**config.mk**
```make
export PLATFORM = ihp-sg13g2
export DESIGN_NAME = mem_arbiter
export DESIGN_NICKNAME = d
export VERILOG_FILES = /design/src/rtl/mem_arbiter_pkg.sv /design/src/rtl/mem_arb_watchdog.sv /design/src/rtl/mem_arbiter.sv
export SDC_FILE = /design/constraint.sdc
export NUM_CORES = 1
export LEC_CHECK = 0
export ABC_AREA = 0
export BUFFER_PORTS_ARGS = -buffer_cell sg13g2_buf_2
export CAP_MARGIN = 20
export CORE_AREA = 25 25 540 543
export DETAILED_ROUTE_END_ITERATION = 8
export DIE_AREA = 0 0 565 568
export SLEW_MARGIN = 10
export SYNTH_ARGS = -nofsm -noshare
export SYNTH_HDL_FRONTEND = slang
export SYNTH_SLANG_ARGS = --single-unit
```
**constraint.sdc**
```tcl
create_clock -name clk_i -period 1.2 [get_ports clk_i]
set_clock_uncertainty 0.05 [all_clocks]
set_input_delay 0.24 -clock clk_i [delete_from_list [all_inputs] [get_ports clk_i]]
set_output_delay 0.24 -clock clk_i [all_outputs]
set_load 0.05 [all_outputs]
```
**src/rtl/mem_arbiter_pkg.sv**
```systemverilog
// Shared encodings and widths for the two-port line-memory arbiter.
package mem_arbiter_pkg;
    localparam int LINE_W = 256;
    localparam int ADDR_W = 32;

    localparam logic PORT_D = 1'b0;
    localparam logic PORT_I = 1'b1;

    typedef enum logic [1:0] {
        IDLE    = 2'd0,
        GRANT_D = 2'd1,
        GRANT_I = 2'd2
    } arb_state_t;
endpackage

```
**src/rtl/mem_arb_watchdog.sv**
```systemverilog
// Busy-cycle watchdog: counts grant cycles without ack and emits a single timeout
// pulse per grant in the cycle the count reaches TIMEOUT; cleared while idle.
module mem_arb_watchdog #(
    parameter int TIMEOUT = 1023,
    parameter int TO_W    = 10
) (
    input  logic clk,
    input  logic rst_n,
    input  logic clear,
    input  logic busy,
    input  logic ack,
    output logic timeout
);
    localparam logic [TO_W-1:0] LIMIT   = TO_W'(TIMEOUT - 1);
    localparam logic [TO_W-1:0] CNT_MAX = '1;

    logic [TO_W-1:0] cnt;
    logic            fired;

    // Pulse on the busy cycle that brings the count up to TIMEOUT.
    assign timeout = busy && !ack && !fired && (cnt == LIMIT);

    always_ff @(posedge clk or negedge rst_n) begin
        if (!rst_n) begin
            cnt   <= '0;
            fired <= 1'b0;
        end else if (clear) begin
            cnt   <= '0;
            fired <= 1'b0;
        end else if (busy && !ack) begin
            if (cnt != CNT_MAX) begin
                cnt <= cnt + 1'b1;
            end
            if (timeout) begin
                fired <= 1'b1;
            end
        end
    end
endmodule

```
**src/rtl/mem_arbiter.sv**
```systemverilog
// Arbitrates the data and instruction caches onto one line-wide memory; grant one
// cycle after request, ack combinational, one forced idle cycle between transactions.
module mem_arbiter
    import mem_arbiter_pkg::*;
#(
    parameter int FIXED_PRIO = 0,
    parameter int TIMEOUT    = 1023,
    parameter int TO_W       = 10
) (
    input  logic              clk_i,
    input  logic              rst_i,
    input  logic              d_mem_enable_i,
    input  logic              d_mem_write_i,
    input  logic [ADDR_W-1:0] d_mem_addr_i,
    input  logic [LINE_W-1:0] d_mem_data_i,
    output logic              d_mem_ack_o,
    output logic [LINE_W-1:0] d_mem_data_o,
    input  logic              i_mem_enable_i,
    input  logic              i_mem_write_i,
    input  logic [ADDR_W-1:0] i_mem_addr_i,
    input  logic [LINE_W-1:0] i_mem_data_i,
    output logic              i_mem_ack_o,
    output logic [LINE_W-1:0] i_mem_data_o,
    output logic              mem_enable_o,
    output logic              mem_write_o,
    output logic [ADDR_W-1:0] mem_addr_o,
    output logic [LINE_W-1:0] mem_data_o,
    input  logic [LINE_W-1:0] mem_data_i,
    input  logic              mem_ack_i,
    output logic              err_o
);
    arb_state_t state;
    logic       last_served;
    logic       wd_timeout;

    mem_arb_watchdog #(
        .TIMEOUT (TIMEOUT),
        .TO_W    (TO_W)
    ) u_watchdog (
        .clk     (clk_i),
        .rst_n   (rst_i),
        .clear   (state == IDLE),
        .busy    (state != IDLE),
        .ack     (mem_ack_i),
        .timeout (wd_timeout)
    );

    always_ff @(posedge clk_i or negedge rst_i) begin
        if (!rst_i) begin
            state       <= IDLE;
            last_served <= PORT_I;
            err_o       <= 1'b0;
        end else begin
            if (wd_timeout) begin
                err_o <= 1'b1;
            end
            case (state)
                IDLE: begin
                    // D wins when alone, under fixed priority, or when I went last.
                    if (d_mem_enable_i &&
                        (!i_mem_enable_i || FIXED_PRIO != 0 || last_served == PORT_I)) begin
                        state <= GRANT_D;
                    end else if (i_mem_enable_i) begin
                        state <= GRANT_I;
                    end
                end
                GRANT_D: begin
                    if (mem_ack_i) begin
                        state       <= IDLE;
                        last_served <= PORT_D;
                    end else if (!d_mem_enable_i) begin
                        state <= IDLE;
                        err_o <= 1'b1;
                    end
                end
                GRANT_I: begin
                    if (mem_ack_i) begin
                        state       <= IDLE;
                        last_served <= PORT_I;
                    end else if (!i_mem_enable_i) begin
                        state <= IDLE;
                        err_o <= 1'b1;
                    end
                end
                default: state <= IDLE;
            endcase
        end
    end

    always_comb begin
        mem_enable_o = 1'b0;
        mem_write_o  = 1'b0;
        mem_addr_o   = '0;
        mem_data_o   = '0;
        d_mem_ack_o  = 1'b0;
        i_mem_ack_o  = 1'b0;
        case (state)
            GRANT_D: begin
                mem_enable_o = d_mem_enable_i;
                mem_write_o  = d_mem_write_i;
                mem_addr_o   = d_mem_addr_i;
                mem_data_o   = d_mem_data_i;
                d_mem_ack_o  = mem_ack_i;
            end
            GRANT_I: begin
                mem_enable_o = i_mem_enable_i;
                mem_write_o  = i_mem_write_i;
                mem_addr_o   = i_mem_addr_i;
                mem_data_o   = i_mem_data_i;
                i_mem_ack_o  = mem_ack_i;
            end
            default: ;
        endcase
    end

    assign d_mem_data_o = mem_data_i;
    assign i_mem_data_o = mem_data_i;
endmodule
```
**ihp-sg13g2_excerpts/config.mk**
```make
# From ihp-sg13g2/config.mk (excerpt)
# The design's config.mk overrides what is set with ?=.
export DONT_USE_CELLS += \
sg13g2_lgcp_1 \
sg13g2_sighold \
sg13g2_slgcp_1 \
sg13g2_dfrbp_2
export IO_PLACER_V ?= Metal2
export IO_PLACER_H ?= Metal3
export CORE_MARGIN ?= 17.5
export PLACE_DENSITY ?= 0.65
export MIN_ROUTING_LAYER    ?= Metal2
export MAX_ROUTING_LAYER    ?= Metal5
```
**ihp-sg13g2_excerpts/tech.lef**
```lef
# From ihp-sg13g2/lef/sg13g2_tech.lef (excerpt)
LAYER Metal1
  TYPE ROUTING ;
  DIRECTION HORIZONTAL ;
  PITCH 0.42 ;
  WIDTH 0.16 ;
END Metal1
LAYER Metal2
  TYPE ROUTING ;
  DIRECTION VERTICAL ;
  PITCH 0.48 ;
  WIDTH 0.20 ;
END Metal2
LAYER Metal3
  TYPE ROUTING ;
  DIRECTION HORIZONTAL ;
  PITCH 0.42 ;
  WIDTH 0.20 ;
END Metal3
LAYER Metal4
  TYPE ROUTING ;
  DIRECTION VERTICAL ;
  PITCH 0.48 ;
  WIDTH 0.20 ;
END Metal4
LAYER Metal5
  TYPE ROUTING ;
  DIRECTION HORIZONTAL ;
  PITCH 0.42 ;
  WIDTH 0.20 ;
END Metal5
# From ihp-sg13g2/lef/sg13g2_stdcell.lef (excerpt)
SITE CoreSite
  CLASS CORE ;
  SIZE 0.48 BY 3.78 ;
END CoreSite
```
**ihp-sg13g2_excerpts/setRC.tcl**
```tcl
# From ihp-sg13g2/setRC.tcl (excerpt)
# Resistance in kohm and capacitance in pF, per um of wire. Final timing uses extracted values instead.
set_layer_rc -layer Metal2 -resistance 2.53519E-03 -capacitance 1.69121E-04
set_layer_rc -layer Metal3 -resistance 1.54329E-03 -capacitance 1.82832E-04
set_layer_rc -layer Metal4 -resistance 6.31424E-04 -capacitance 1.66454E-04
set_layer_rc -layer Metal5 -resistance 6.84051E-04 -capacitance 8.57431E-05
set_wire_rc -signal -resistance 2.07259E-03 -capacitance 1.73072E-04
set_wire_rc -clock -resistance 2.48603E-03 -capacitance 1.44812E-04
```
**ihp-sg13g2_excerpts/cells.lib**
```liberty
/* Parts of the Liberty data used for synthesis and timing (excerpt, values as in the source).
   Cells: for some kinds of gate, the type with the most instances after synthesis of run 1. Some
   cells of the worst setup path after layout of run 1 are included. Delay tables are given for some
   arcs of that path, cut to the rows and columns near its slews and loads. Of an arc's conditions,
   only those that set its delay on the path are kept. Other cells, attributes and tables are
   omitted. */
/* ihp-sg13g2/lib/sg13g2_stdcell_typ_1p20V_25C.lib */
library (sg13g2_stdcell_typ_1p20V_25C) {
  delay_model : table_lookup;
  capacitive_load_unit (1,pf);
  leakage_power_unit : "1pW";
  time_unit : "1ns";
  voltage_unit : "1V";
  nom_temperature : 25;
  nom_voltage : 1.2;
  operating_conditions (sg13g2_stdcell_typ_1p20V_25C) {
    process : 1;
    temperature : 25;
    voltage : 1.2;
  }
  lu_table_template (TIMING_DELAY_7x7ds1) {
    variable_1 : input_net_transition;
    variable_2 : total_output_net_capacitance;
  }
  cell (sg13g2_a22oi_1) {
    area : 10.8486;
    cell_leakage_power : 138.865;
    pin (Y) {
      direction : "output";
      function : "!((A1*A2)+(B1*B2))";
      timing () {
        related_pin : "A1";
        timing_sense : negative_unate;
        timing_type : combinational;
        when : "(A2 * B1)";
        cell_rise (TIMING_DELAY_7x7ds1) {
          index_1 ("0.0186, 0.0966");
          index_2 ("0.001, 0.0234, 0.039");
          values ( \
            "0.0540753, 0.18555, 0.275741", \
            "0.082028, 0.218856, 0.30942" \
          );
        }
      }
    }
    pin (A1) {
      direction : "input";
      capacitance : 0.00310361;
    }
    pin (A2) {
      direction : "input";
      capacitance : 0.00309569;
    }
    pin (B1) {
      direction : "input";
      capacitance : 0.00303787;
    }
    pin (B2) {
      direction : "input";
      capacitance : 0.00301539;
    }
  }
  cell (sg13g2_buf_1) {
    area : 7.2576;
    cell_leakage_power : 110.317;
    pin (X) {
      direction : "output";
      function : "A";
    }
    pin (A) {
      direction : "input";
      capacitance : 0.00226339;
    }
  }
  cell (sg13g2_buf_16) {
    area : 45.36;
    pin (X) {
      direction : "output";
      function : "A";
      timing () {
        related_pin : "A";
        timing_sense : positive_unate;
        timing_type : combinational;
        cell_fall (TIMING_DELAY_7x7ds1) {
          index_1 ("0.0186, 0.0966");
          index_2 ("0.001, 0.3744, 0.624");
          values ( \
            "0.0631229, 0.12956, 0.165312", \
            "0.100157, 0.167888, 0.203552" \
          );
        }
      }
    }
    pin (A) {
      direction : "input";
      capacitance : 0.0170499;
    }
  }
  cell (sg13g2_buf_8) {
    area : 23.5872;
    pin (X) {
      direction : "output";
      function : "A";
      timing () {
        related_pin : "A";
        timing_sense : positive_unate;
        timing_type : combinational;
        cell_fall (TIMING_DELAY_7x7ds1) {
          index_1 ("0.0186, 0.0966");
          index_2 ("0.001, 0.1872, 0.312");
          values ( \
            "0.0630408, 0.128584, 0.164302", \
            "0.100198, 0.166951, 0.202729" \
          );
        }
      }
    }
    pin (A) {
      direction : "input";
      capacitance : 0.00856578;
    }
  }
  cell (sg13g2_dfrbpq_2) {
    area : 50.8032;
    pin (Q) {
      direction : "output";
      function : "IQ";
      timing () {
        related_pin : "CLK";
        timing_sense : non_unate;
        timing_type : rising_edge;
        cell_fall (TIMING_DELAY_7x7ds1) {
          index_1 ("0.0186, 0.0966, 0.174");
          index_2 ("0.001, 0.0468");
          values ( \
            "0.166796, 0.229169", \
            "0.204373, 0.266674", \
            "0.229688, 0.291984" \
          );
        }
      }
    }
    pin (CLK) {
      direction : "input";
      capacitance : 0.00277906;
    }
    pin (D) {
      direction : "input";
      capacitance : 0.00142328;
    }
    pin (RESET_B) {
      direction : "input";
      capacitance : 0.00513072;
    }
    ff (IQ,IQN) {
      clear : "RESET_B'";
      clocked_on : "CLK";
      next_state : "D";
    }
  }
  cell (sg13g2_inv_1) {
    area : 5.4432;
    cell_leakage_power : 63.0032;
    pin (Y) {
      direction : "output";
      function : "!(A)";
    }
    pin (A) {
      direction : "input";
      capacitance : 0.00286745;
    }
  }
  cell (sg13g2_inv_2) {
    area : 7.2576;
    pin (Y) {
      direction : "output";
      function : "!(A)";
      timing () {
        related_pin : "A";
        timing_sense : negative_unate;
        timing_type : combinational;
        cell_fall (TIMING_DELAY_7x7ds1) {
          index_1 ("0.0966, 0.174, 0.3294, 0.6408");
          index_2 ("0.001, 0.0468, 0.078");
          values ( \
            "0.0342181, 0.117249, 0.15504", \
            "0.0429622, 0.15119, 0.195612", \
            "0.0539328, 0.201876, 0.259013", \
            "0.0687964, 0.27678, 0.354385" \
          );
        }
      }
    }
    pin (A) {
      direction : "input";
      capacitance : 0.00567488;
    }
  }
  cell (sg13g2_nor2b_2) {
    area : 12.7008;
    pin (Y) {
      direction : "output";
      function : "!(A+!B_N)";
      timing () {
        related_pin : "B_N";
        timing_sense : positive_unate;
        timing_type : combinational;
        cell_fall (TIMING_DELAY_7x7ds1) {
          index_1 ("0.0186, 0.0966");
          index_2 ("0.001, 0.0468");
          values ( \
            "0.0700496, 0.129777", \
            "0.10684, 0.167617" \
          );
        }
      }
    }
    pin (A) {
      direction : "input";
      capacitance : 0.00567165;
    }
    pin (B_N) {
      direction : "input";
      capacitance : 0.00268047;
    }
  }
}
```
# Word level (Yosys, flattened, before mapping)
# Index checks and enable logic that the tools add are counted.
[word_totals] mem_bits_rw=0 output_inout_bits=805 memories=0 elab_cells=61 reg_bits=15 latch_bits=0 romBits=0 input_bits=839
[op_classes] n_mul=0 muxes=28 shifts=0 eq_ne=9 div=0 bitwise_logic=0 add_sub_neg=1 magnitude_cmp=0 reduce_logical=18
[op_table] op="256-bit one-hot mux with 2 select lines" count=1
[op_table] op="32-bit one-hot mux with 2 select lines" count=1
[op_table] op="10-bit 2-to-1 mux" count=3
[op_table] op="1-bit 2-to-1 mux" count=12
[op_table] op="2-bit 2-to-1 mux" count=6
[op_table] op="10-bit by 1-bit adder with 10-bit output, second input constant" count=1
[op_table] op="10-bit == test, second input constant" count=1
[op_table] op="10-bit != test, second input constant" count=1
[op_table] op="2-bit nonzero test" count=5
[op_table] op="3-bit != test, second input constant" count=3
[op_table] op="1-bit one-hot mux with 2 select lines" count=4
[op_table] op="2-bit one-hot mux with 3 select lines" count=1
[op_table] op="3-bit AND reduction" count=2
[op_table] op="1-bit logical AND" count=4
[op_table] op="2-bit != test, second input constant" count=2
[op_table] op="2-bit AND reduction" count=2
[op_table] op="1-bit logical NOT" count=3
[op_table] op="2-bit by 1-bit == test with 1-bit output, second input constant" count=1
[op_table] op="2-bit == test, second input constant" count=1
[op_table] op="2-bit logical NOT" count=1
[op_table] op="1-bit logical OR" count=1

# Depth between registers and ports, before layout
# Gate-level depths: netlist of run 1.
[logic_depth] word_depth=8 depth_mapped=7 mapped_depth_nobuf=4

# By module
# Synthesis of run 1 repeated with hierarchy kept, for this count alone.
[hier_totals] cells_unflattened=1249 area_unflattened_um2=11430.6
[modules_own_cells] mod="mem_arbiter" n_inst=1 seq_area_each_um2=196.0 cells_per_inst=1183 area_per_inst_um2=10383.7
[modules_own_cells] mod="mem_arb_watchdog" n_inst=1 seq_area_each_um2=538.9 cells_per_inst=66 area_per_inst_um2=1046.9

# Worst setup path before layout of run 1
# No wires, ideal clock.
[synth_path] path_kind="register to output" startpoint="reg state[0]" endpoint="out mem_addr_o[0]" stages_incl_launch_ff=8 path_slack_ns=0.002 t_arrival_ns=0.908 path_buffers=4 required_ns=0.910 path_cell_list="dfrbpq_1 buf_2 nor2b_1 buf_2 buf_4 buf_2 a22oi_1 inv_1"
[synth_between] elab_chain_len=2 elab_cells_between_ends=3 classes_between="2 x eq/ne; 1 x mux"
[synth_lines] item="start, declared" line_no="mem_arbiter.sv:32" rtl="arb_state_t state;"
[synth_lines] item="start signal, assigned" line_no="mem_arbiter.sv:50" rtl="state <= IDLE;"
[synth_lines] item="start signal, assigned" line_no="mem_arbiter.sv:62" rtl="state <= GRANT_D;"
[synth_lines] item="start signal, assigned" line_no="mem_arbiter.sv:64" rtl="state <= GRANT_I;"
[synth_lines] item="2-bit == test / 2-bit by 1-bit == test with 1-bit output (equally long branches)" line_no="mem_arbiter.sv:97" rtl="case (state)"
[synth_lines] item="32-bit one-hot mux with 2 select lines (*)" line_no="mem_arbiter.sv:97"
[synth_lines] item="end, declared" line_no="mem_arbiter.sv:26" rtl="output logic [ADDR_W-1:0] mem_addr_o,"
# Mark *: on every way between the ends. The rest lies on a longest branch, timed or not.

# Final worst setup path of run 1
[layout_path] startpoint="reg state[1]" endpoint="out mem_data_o[221]"
[layout_between] elab_chain_len=2 elab_cells_between_ends=3 classes_between="2 x eq/ne; 1 x mux"
[layout_lines] item="2-bit == test / 2-bit by 1-bit == test with 1-bit output (equally long branches)" line_no="mem_arbiter.sv:97"
[layout_lines] item="256-bit one-hot mux with 2 select lines (*)" line_no="mem_arbiter.sv:97"
[layout_lines] item="end, declared" line_no="mem_arbiter.sv:27" rtl="output logic [LINE_W-1:0] mem_data_o,"
# Marked as above.

# Use of the excerpt's cells after synthesis of run 1
[synth_cell_usage] cell="buf_1" count=514 area_um2=3730.4
[synth_cell_usage] cell="inv_1" count=298 area_um2=1622.1
[synth_cell_usage] cell="a22oi_1" count=292 area_um2=3167.8
[synth_cell_usage] cell="buf_8" count=1 area_um2=23.6
[synth_cell_usage] cell="other types (21)" count=147 area_um2=1992.2
[synth_cell_usage] cell="all cells" count=1252 area_um2=10536.1

# Cell delays on the worst setup path of the routed design of run 1
# Extracted parasitics: loads include the wires, and delays are computed at the effective capacitance, not at the whole load.
[layout_launch] path_kind="register to output" launch_clock_arrival_ns=0.1350
[layout_path_arcs] cell="dfrbpq_2" pins="CLK -> Q" edges="rise -> fall" input_wire_delay_ns=0.0000 in_slew_ns=0.0203 fanout=2 output_load_pF=0.0074 cell_delay_ns=0.1762 t_out_ns=0.3112
[layout_path_arcs] cell="nor2b_2" pins="B_N -> Y" edges="fall -> fall" input_wire_delay_ns=0.0000 in_slew_ns=0.0257 fanout=3 output_load_pF=0.0248 cell_delay_ns=0.1043 t_out_ns=0.4156
[layout_path_arcs] cell="buf_8" pins="A -> X" edges="fall -> fall" input_wire_delay_ns=0.0002 in_slew_ns=0.0540 fanout=1 output_load_pF=0.0296 cell_delay_ns=0.0897 t_out_ns=0.5054
[layout_path_arcs] cell="buf_16" pins="A -> X" edges="fall -> fall" input_wire_delay_ns=0.0014 in_slew_ns=0.0271 fanout=3 output_load_pF=0.0410 cell_delay_ns=0.0740 t_out_ns=0.5809
[layout_path_arcs] cell="buf_16" pins="A -> X" edges="fall -> fall" input_wire_delay_ns=0.0017 in_slew_ns=0.0236 fanout=8 output_load_pF=0.0971 cell_delay_ns=0.0801 t_out_ns=0.6627
[layout_path_arcs] cell="buf_16" pins="A -> X" edges="fall -> fall" input_wire_delay_ns=0.0066 in_slew_ns=0.0356 fanout=7 output_load_pF=0.0678 cell_delay_ns=0.0822 t_out_ns=0.7516
[layout_path_arcs] cell="buf_16" pins="A -> X" edges="fall -> fall" input_wire_delay_ns=0.0029 in_slew_ns=0.0286 fanout=7 output_load_pF=0.0402 cell_delay_ns=0.0747 t_out_ns=0.8291
[layout_path_arcs] cell="a22oi_1" pins="A1 -> Y" edges="fall -> rise" input_wire_delay_ns=0.0002 in_slew_ns=0.0235 fanout=1 output_load_pF=0.0269 cell_delay_ns=0.2073 t_out_ns=1.0366
[layout_path_arcs] cell="inv_2" pins="A -> Y" edges="rise -> fall" input_wire_delay_ns=0.0011 in_slew_ns=0.2526 fanout=1 output_load_pF=0.0209 cell_delay_ns=0.1038 t_out_ns=1.1415
[layout_path_arcs] cell="buf_16" pins="A -> X" edges="fall -> fall" input_wire_delay_ns=0.0004 in_slew_ns=0.0786 fanout=1 output_load_pF=0.0870 cell_delay_ns=0.1046 t_out_ns=1.2465
[layout_path_end] t_arrival_ns=1.2537 required_ns=0.9100 path_slack_ns=-0.3437

==> flow_summary.toml, run 1 <==
[timing]
drv_slew = 0
rsz0062_at_grt = "yes"
finalCritPeriodShare_pct = 128.6
fanout_violations = 0
clock.fmax_mhz = 647.8
worst_slew_pin_slew_ns = 0.3126
layout_min_cycle_time_ns = 1.544
timing_hold_violations_final = 0
worst_slew_margin_rel_pct = 87.53
setup_ws_ns = -0.3437
setup_viol = 291

[global_route]
grt_max_degree = 9
overflow = 0
grt_pass1_wl_mm = 282.3
grt_pass1_vias = 11080
track_usage_pct = 9.918
antenna_found_initial = 108

[synthesis]
ys_seq_elements = 15
netlist_area_um2 = 10550
avgSynthCellArea_um2 = 8.424
synth_chip_area_um2 = 10540
syn_inst = 1252
seq_area_frac_synth_pct = 6.974
syn_nets = 2091
yosysUniqueCellTypes = 25
ys.warnings.count = 1

[floorplan]
initial_core_util_pct = 3.987
num_rows = 136
die_x_um = 565
io_pins = 1644
core-area_um2 = 264500
tap_cells = 0
dieArea_um2 = 320900
die_h_um = 568

[placement]
dp_hpwl_mm = 249.9
dpl_cell_area_um2 = 21400
dp.cells = 1713
globalplace.congestion = 0.6572
port_buffers = 875

[finish]
layout-drive-gt1-share_pct = 68.30
final_cell_mix = "619 x buf_2, 292 x a22oi_1, 207 x buf_16"
flow.area_growth_from_synthesis_pct = 153.3
nets = 2600
postLayoutCellArea_um2 = 26710
stdcell_count = 1781
final_common_cell = "buf_2"

[route]
via_per_inst = 6.538
dr.pass1.iters = 4
wl_per_cell_um = 146.0
antenna_left = 0
drt_iter0_drc = 846
vias = 11640
wl_mm = 260.1
drc = 0

[setup_path]
cp.required_ns = 0.91
critPathArrivalTime_ns = 1.25
end_kind = "output port"
worstReg2RegStart = "u_watchdog.cnt[4]"
cp_max_fo = 8
rr_worst_depth = 5
startpoint_type = "flop"
ff2ff_setup_slack_ns = 0.15
crit_type = "reg -> out"
r2r_end = "u_watchdog.cnt[1]"

[clocking]
clock_path_buffers = 2
cts-htree-levels = 2
clock_latency_ns = 0.14
hold_buffers = 0
cts_tree = "done"
clkTransAtPathRegs_ns = 0.02
clkSinkCount = 15
cts_inserted_buffers = 5
clock-root-buffer = "buf_16"

[min_path]
holdPathStages = 2
hp-class = "reg -> reg"
hold_end = "u_watchdog.fired"
hp-start = "u_watchdog.fired"

[flow_run]
cap_violations = 0

[pwr]
power_density_nw_per_um2 = 767.2
total_leakage_power_nw = 15250
peakVddDrop_v = 0.01035

[run_status]
violations = "setup timing"
status = "finished, violations left"
[report_power, final]
| group | switching (mW) | internal (mW) |
|---|---|---|
| registers | 0.0227 | 0.748 |
| logic | 9.33 | 9.57 |
| clock network | 0.193 | 0.607 |
[final cells by class]
| type | count | area, um2 |
|---|---|---|
| Fill cell | 19880 | 237800 |
| Sequential cell | 15 | 738.5 |
| Inverter | 298 | 1907 |
| Multi-Input combinational cell | 356 | 3805 |
| Antenna cell | 21 | 114.3 |
| Timing Repair Buffer | 1085 | 19910 |
| Clock inverter | 1 | 5.443 |
| Clock buffer | 5 | 226.8 |
[sequential cells by signal (all words and copies together) (netlist names)]
register          count
state                 2
u_watchdog.fired      1
u_watchdog.cnt       10
last_served           1
err_o                 1
[critical path: stages (launching register included)]
cell and delay, ns:
dfrbpq_2 0.18, nor2b_2 0.10, buf_8 0.09, buf_16 0.07, buf_16 0.08, buf_16 0.08, buf_16 0.07, a22oi_1 0.21
inv_2 0.10, buf_16 0.10
[per-layer routing]
metal,share of wire [%],track usage [%],routed length (um),vias to the layer above
Metal5,1.0,0.2073,2614,-
Metal4,3.5,1.029,9155,227
Metal3,53,19.44,138700,846
Metal2,42,18.88,109600,6006
Metal1,-,-,-,4565
[worst max-delay path by stage]
stage	slack [ns]	end	startpoint
finish	-0.34	mem_data_o[221]	state[1]
global route	-0.46	mem_data_o[221]	state[1]
CTS	-0.41	mem_addr_o[5]	state[1]
detailed placement	-0.51	mem_addr_o[5]	state[1]
global placement	-0.53	mem_data_o[162]	state[1]
floorplan	0.002	mem_addr_o[0]	state[0]
[through the flow]
step	setup WS (ns)	total power [mW]	TNS, ns	utilization [%]	hold slack (ns)
floorplan	0.001540	8.195	0	-	0.2125
global route	-0.4557	21.34	-104.79	10.10	0.2496
CTS	-0.4085	17.97	-82.68	8.665	0.2390
finish	-0.3437	20.49	-64.52	10.10	0.2443
detailed placement	-0.5073	16.16	-105.40	8.092	0.2379
global placement	-0.5301	16.18	-110.88	8.083	0.2308
[synthesized netlist by cell type]
master    number  share of area [%]
a21oi_1        6               0.52
a21oi_2        1               0.14
a22oi_1      292                 30
and2_1         2               0.17
buf_1        514                 35
buf_2         64                5.5
buf_4          4               0.55
buf_8          1               0.22
dfrbpq_1      15                7.0
inv_1        298                 15
mux2_1         3               0.52
nand2_1        5               0.34
nand2b_1       1              0.086
nand3_1        2               0.17
nand3b_1       3               0.36
nand4_1        1               0.10
nor2_1        13               0.90
nor2_2         1               0.10
nor2b_1        9               0.77
nor3_1         7               0.60
nor3_2         2               0.31
nor4_1         2               0.21
o21ai_1        2               0.17
or2_1          3               0.26
or3_2          1               0.14
[cells by family after synthesis]
logic type             count (synthesis)  synth area share (%)
buffers and inverters                881                 57.09
AO/OA/AOI/OAI                        301                 30.89
AND/OR/NAND/NOR                       52                 4.529
flip-flops                            15                 6.974
multiplexers                           3                0.5166
[repair_timing]
action | CTS | global route
endpoints found under the hold margin | 0 | 0
setup endpoints to repair | 291 | 292
setup buffers | 8 | 41
pin swaps | 59 | 185
gates resized for setup | 191 | 436
Note: power is estimated with default switching activity, not from simulation.
==> inputs of run 2 (changes only) <==
SETUP_SLACK_MARGIN = 0.1   (was not set)
SKIP_LAST_GASP = 1   (was not set)
==> flow_summary.toml, run 2 (synthesis gave the netlist of run 1 again) <==
[route]
drc = 0
dr.pass1.iters = 5
vias = 11520
metal3WireLength_mm = 132.1
wl_metal2_mm = 111.2
antenna_left = 0
wl_per_cell_um = 143.6
via_per_inst = 6.505
dr_wl_metal4_mm = 7.581
top_layer = "Metal5"
wl_mm = 254.3
drt_iter0_drc = 855

[finish]
top_regs = "u_watchdog.cnt: 10 flops, state: 2 flops"
stdcell_count = 1771
flow.area_growth_from_synthesis_pct = 161.4
final_common_cell = "buf_2"
largest_register_ffs = 10
nets = 2592
regMostFlops = "u_watchdog.cnt"
final_cell_mix = "607 x buf_2, 292 x a22oi_1, 289 x inv_2"
layout-drive-gt1-share_pct = 75.91

[setup_path]
crit_chain = "nor2b_2 -> buf_8 -> buf_8 -> buf_16 -> buf_16 -> buf_16 -> buf_16 -> a22oi_1 -> inv_2 -> buf_8"
cp_slowest_cell = "dfrbpq_2"
cp.required_ns = 0.91
critPathArrivalTime_ns = 1.22
rr_worst_depth = 8
worst_path_dominant_cell_family = "buffers and inverters"
end_kind = "output port"
critPathBufInv = 8
ff2ff_setup_slack_ns = 0.02
crit_path_frequent_cell = "buf_16"
cp_slowest_stage_delay_ns = 0.19
startpoint_type = "flop"
crit_type = "reg -> out"
worstReg2RegStart = "state[0]"
cp_max_fo = 8
r2r_end = "last_served"

[placement]
port_buffers = 875
place_ws_ns = -0.6614
globalplace.congestion = 0.6628
dp.cells = 1695
dp_hpwl_mm = 244.0

[pwr]
peakVddDrop_v = 0.01301
power_density_nw_per_um2 = 770.4
total_leakage_power_nw = 15220
p_total_mw = 21.24

[clocking]
cts-htree-levels = 2
clock-root-buffer = "buf_16"
clkSinkCount = 15
clock_latency_ns = 0.14
cts_tree = "done"
cts_inserted_buffers = 5
clkTransAtPathRegs_ns = 0.02
clock_path_buffers = 2

[flow_run]
cap_violations = 0

[run_status]
status = "finished, violations left"
violations = "setup timing"

[timing]
drv_slew = 0
timing_hold_violations_final = 0
finalCritPeriodShare_pct = 126.0
layout_min_cycle_time_ns = 1.513
clock.fmax_mhz = 661.1
rsz0062_at_grt = "yes"
setup_ws_ns = -0.3126
setup_viol = 291
fanout_violations = 0
worst_slew_pin_slew_ns = 0.2492
worst_slew_margin_rel_pct = 90.06

[global_route]
antenna_found_initial = 86
grt_pass1_vias = 11480
overflow = 0
grt_max_degree = 9
track_usage_pct = 9.752
grt_pass1_wl_mm = 279.8

[floorplan]
dieArea_um2 = 320900
io_pins = 1644
core-area_um2 = 264500
die_h_um = 568
tap_cells = 0
initial_core_util_pct = 3.987
die_x_um = 565
num_rows = 136

[min_path]
hp-start = "u_watchdog.fired"
hold_end = "u_watchdog.fired"
holdPathStages = 2
hp-class = "reg -> reg"
run 2: worst register-to-register path: cells and delay by family, from the launching register on:
family	cells	stage delay [ns]
buffers and inverters	5	0.45
flip-flops	1	0.19
AND/OR/NAND/NOR	3	0.37
run 2: worst max path at each step:
stage / from / end / slack, ns / cells after the start
global placement: state[0] / mem_data_o[126] / -0.45 / 7
finish: state[1] / mem_data_o[92] / -0.31 / 10
global route: state[0] / mem_data_o[50] / -0.44 / 9
detailed placement: state[0] / mem_data_o[162] / -0.66 / 9
floorplan: state[0] / mem_addr_o[11] / 0.06 / 7
CTS: state[0] / mem_data_o[64] / -0.40 / 9
run 2: repair_timing:
item,4_1_cts,5_1_grt
gates resized for setup,372,79
endpoints found under the setup margin,294,296
hold buffers,0,0
setup buffers,36,16
pin swaps,212,91
run 2: routing by layer:
layer | global-route usage (%) | vias to the layer above
Metal2 | 19.15 | 6021
Metal1 | - | 4536
Metal3 | 18.45 | 755
Metal4 | 0.9895 | 208
Metal5 | 0.4250 | -
run 2: final cells by class:
cell class | count | area (um2)
multi-input cells | 356 | 3807
diodes | 19 | 103.4
inverters | 298 | 2152
fillers | 19850 | 237000
clock inverters | 1 | 5.443
flip-flops and latches | 15 | 738.5
repair buffers | 1077 | 20530
clock buffers | 5 | 226.8
run 2: power breakdown:
group | switching, mW | internal, mW
sequential | 0.0268 | 0.748
combinational | 9.65 | 10.0
clock | 0.186 | 0.607
total | 9.86 | 11.4
run 2: metrics by stage:
step,TNS [ns],hold slack [ns],util [%],instance area (um2)
after floorplan,0,0.2125,-,11140
after CTS,-92.64,0.2352,10.02,26500
after global routing,-107.66,0.2469,10.42,27570
after global placement,-87.20,0.2261,8.555,22630
final,-66.89,0.2406,10.42,27570
after detailed placement,-82.45,0.2295,8.563,22650
==> inputs of run 3 (changes only) <==
clock period = 1.45 ns   (was 1.2 ns; I/O delays follow)
==> flow_summary.toml, run 3 (synthesis gave the netlist of run 1 again) <==
[run_status]
status = "finished, violations left"
violations = "setup timing"

[pwr]
p_comb_share_pct = 92.1
p_switching_mw = 7.864
total_leakage_power_nw = 15270
p_int_mw = 8.826
power_density_nw_per_um2 = 637.6
peakVddDrop_v = 0.009884
swShare_pct = 47.08
seqPwrFrac_pct = 3.8
p_total_mw = 16.70
p_clk_share_pct = 4.1

[finish]
final_cell_mix = "600 x buf_2, 292 x a22oi_1, 200 x buf_16"
nets = 2572
flow.area_growth_from_synthesis_pct = 148.4
top_regs = "u_watchdog.cnt: 10 flops, state: 2 flops"
final_common_cell = "buf_2"
regMostFlops = "u_watchdog.cnt"
largest_register_ffs = 10
layout-drive-gt1-share_pct = 68.76

[route]
drt_iter0_drc = 884
wl_mm = 261.5
antenna_left = 0
wl_per_cell_um = 149.7
dr.pass1.iters = 4
drc = 0
via_per_inst = 6.560
vias = 11460

[timing]
fin_hold_ws_ns = 0.2416
setup_viol = 185
rsz0062_at_grt = "yes"
finalCritPeriodShare_pct = 107.2
setup_ws_ns = -0.1051
fanout_violations = 0
tns_ns = -7.223
timing_hold_violations_final = 0
clock.fmax_mhz = 643.0
worst_slew_pin_slew_ns = 0.2440
worst_slew_margin_rel_pct = 90.27
drv_slew = 0
layout_min_cycle_time_ns = 1.555

[flow_run]
cap_violations = 0

[global_route]
grt_max_degree = 9
grt_pass1_wl_mm = 286.5
top_usage_layer = "Metal3"
overflow = 0
use_metal2_pct = 19.51
track_usage_pct = 10.05
gr-usage-metal4_pct = 0.7473
metal3_usage_pct = 19.69
antenna_found_initial = 108
grt_pass1_vias = 11240

[setup_path]
rr_worst_depth = 5
critPathArrivalTime_ns = 1.22
cp.required_ns = 1.11
crit_type = "reg -> out"
end_kind = "output port"
cp_max_fo = 8
startpoint_type = "flop"

[clocking]
cts_tree = "done"
clock-root-buffer = "buf_16"
clock_path_buffers = 2
clkSinkCount = 15
cts_inserted_buffers = 5
cts-htree-levels = 2
hold_buffers = 0
clock_latency_ns = 0.14
clkTransAtPathRegs_ns = 0.02

[placement]
dp_hpwl_mm = 251.7
port_buffers = 875
globalplace.congestion = 0.6534

[floorplan]
dieArea_um2 = 320900
num_rows = 136
die_h_um = 568
tap_cells = 0
io_pins = 1644
die_x_um = 565
initial_core_util_pct = 3.987
core-area_um2 = 264500

[min_path]
hp-class = "reg -> reg"
holdPathStages = 2
run 3: cell count changes in the layout (fill, tap and decap cells not counted), moves of 5 or more:
cell | before | now
buf_2 | 607 | 600
buf_8 | 181 | 176
inv_2 | 289 | 153
buf_4 | 12 | 52
buf_16 | 230 | 200
buf_1 | 52 | 34
inv_1 | 9 | 146
run 3: cell type report:
class                      instances  area (um2)
fill                           19930      238300
timing repair buffer            1057       19440
multi-input combinational        356        3807
inverter                         298        1900
sequential                        15       738.5
clock buffer                       5       226.8
antenna                           15       81.65
clock inverter                     1       5.443
run 3: path summary, 6_finish.rpt:
path                                   start                 to  slack [ns]
max                                 state[0]    mem_data_o[161]       -0.11
min                         u_watchdog.fired   u_watchdog.fired        0.24
max reg2reg                u_watchdog.cnt[4]  u_watchdog.cnt[1]        0.27
min reg2reg                 u_watchdog.fired   u_watchdog.fired        0.24
max in group asynchronous              rst_i           state[0]        0.67
min in group asynchronous              rst_i  u_watchdog.cnt[7]        0.36
run 3: worst max-delay path, cell delays in order (launching register included):
cell      delay, ns
dfrbpq_2       0.19
nor2b_2        0.13
buf_8          0.13
buf_1          0.10
buf_8          0.07
buf_8          0.06
buf_8          0.08
a22oi_1        0.11
inv_1          0.09
buf_8          0.10
run 3: timing repair:
| item | CTS | global route |
|---|---|---|
| cloned | 0 | 0 |
| gates resized for setup | 432 | 239 |
| setup buffers | 22 | 21 |
| endpoints found under the setup margin | 292 | 291 |
| pin swaps | 130 | 96 |
run 3: per-layer routing:
| layer | part of all wire (%) | wire length, um |
|---|---|---|
| Metal2 | 43 | 111900 |
| Metal5 | 0.88 | 2297 |
| Metal3 | 53 | 139800 |
| Metal4 | 2.8 | 7419 |
run 3: power groups by stage:
stage | Sequential (mW) | Combinational (mW) | Clock, mW
global route | 0.643 | 16.1 | 0.681
CTS | 0.639 | 14.3 | 0.666
finish | 0.640 | 15.4 | 0.685
floorplan | 0.636 | 6.15 | 0
global placement | 0.638 | 12.5 | 0
detailed placement | 0.639 | 12.4 | 0
run 3: per-stage QoR:
step                      cell area, um2  utilization, %  setup slack [ns]  instances
final                              26200           9.905           -0.1051       1747
after detailed placement           20810           7.868           -0.4082       1683
after CTS                          24060           9.094           -0.1736       1711
after floorplan                    10550               -            0.2015       1252
after global routing               26200           9.905           -0.2315       1747
after global placement             20790           7.860           -0.1942       1680
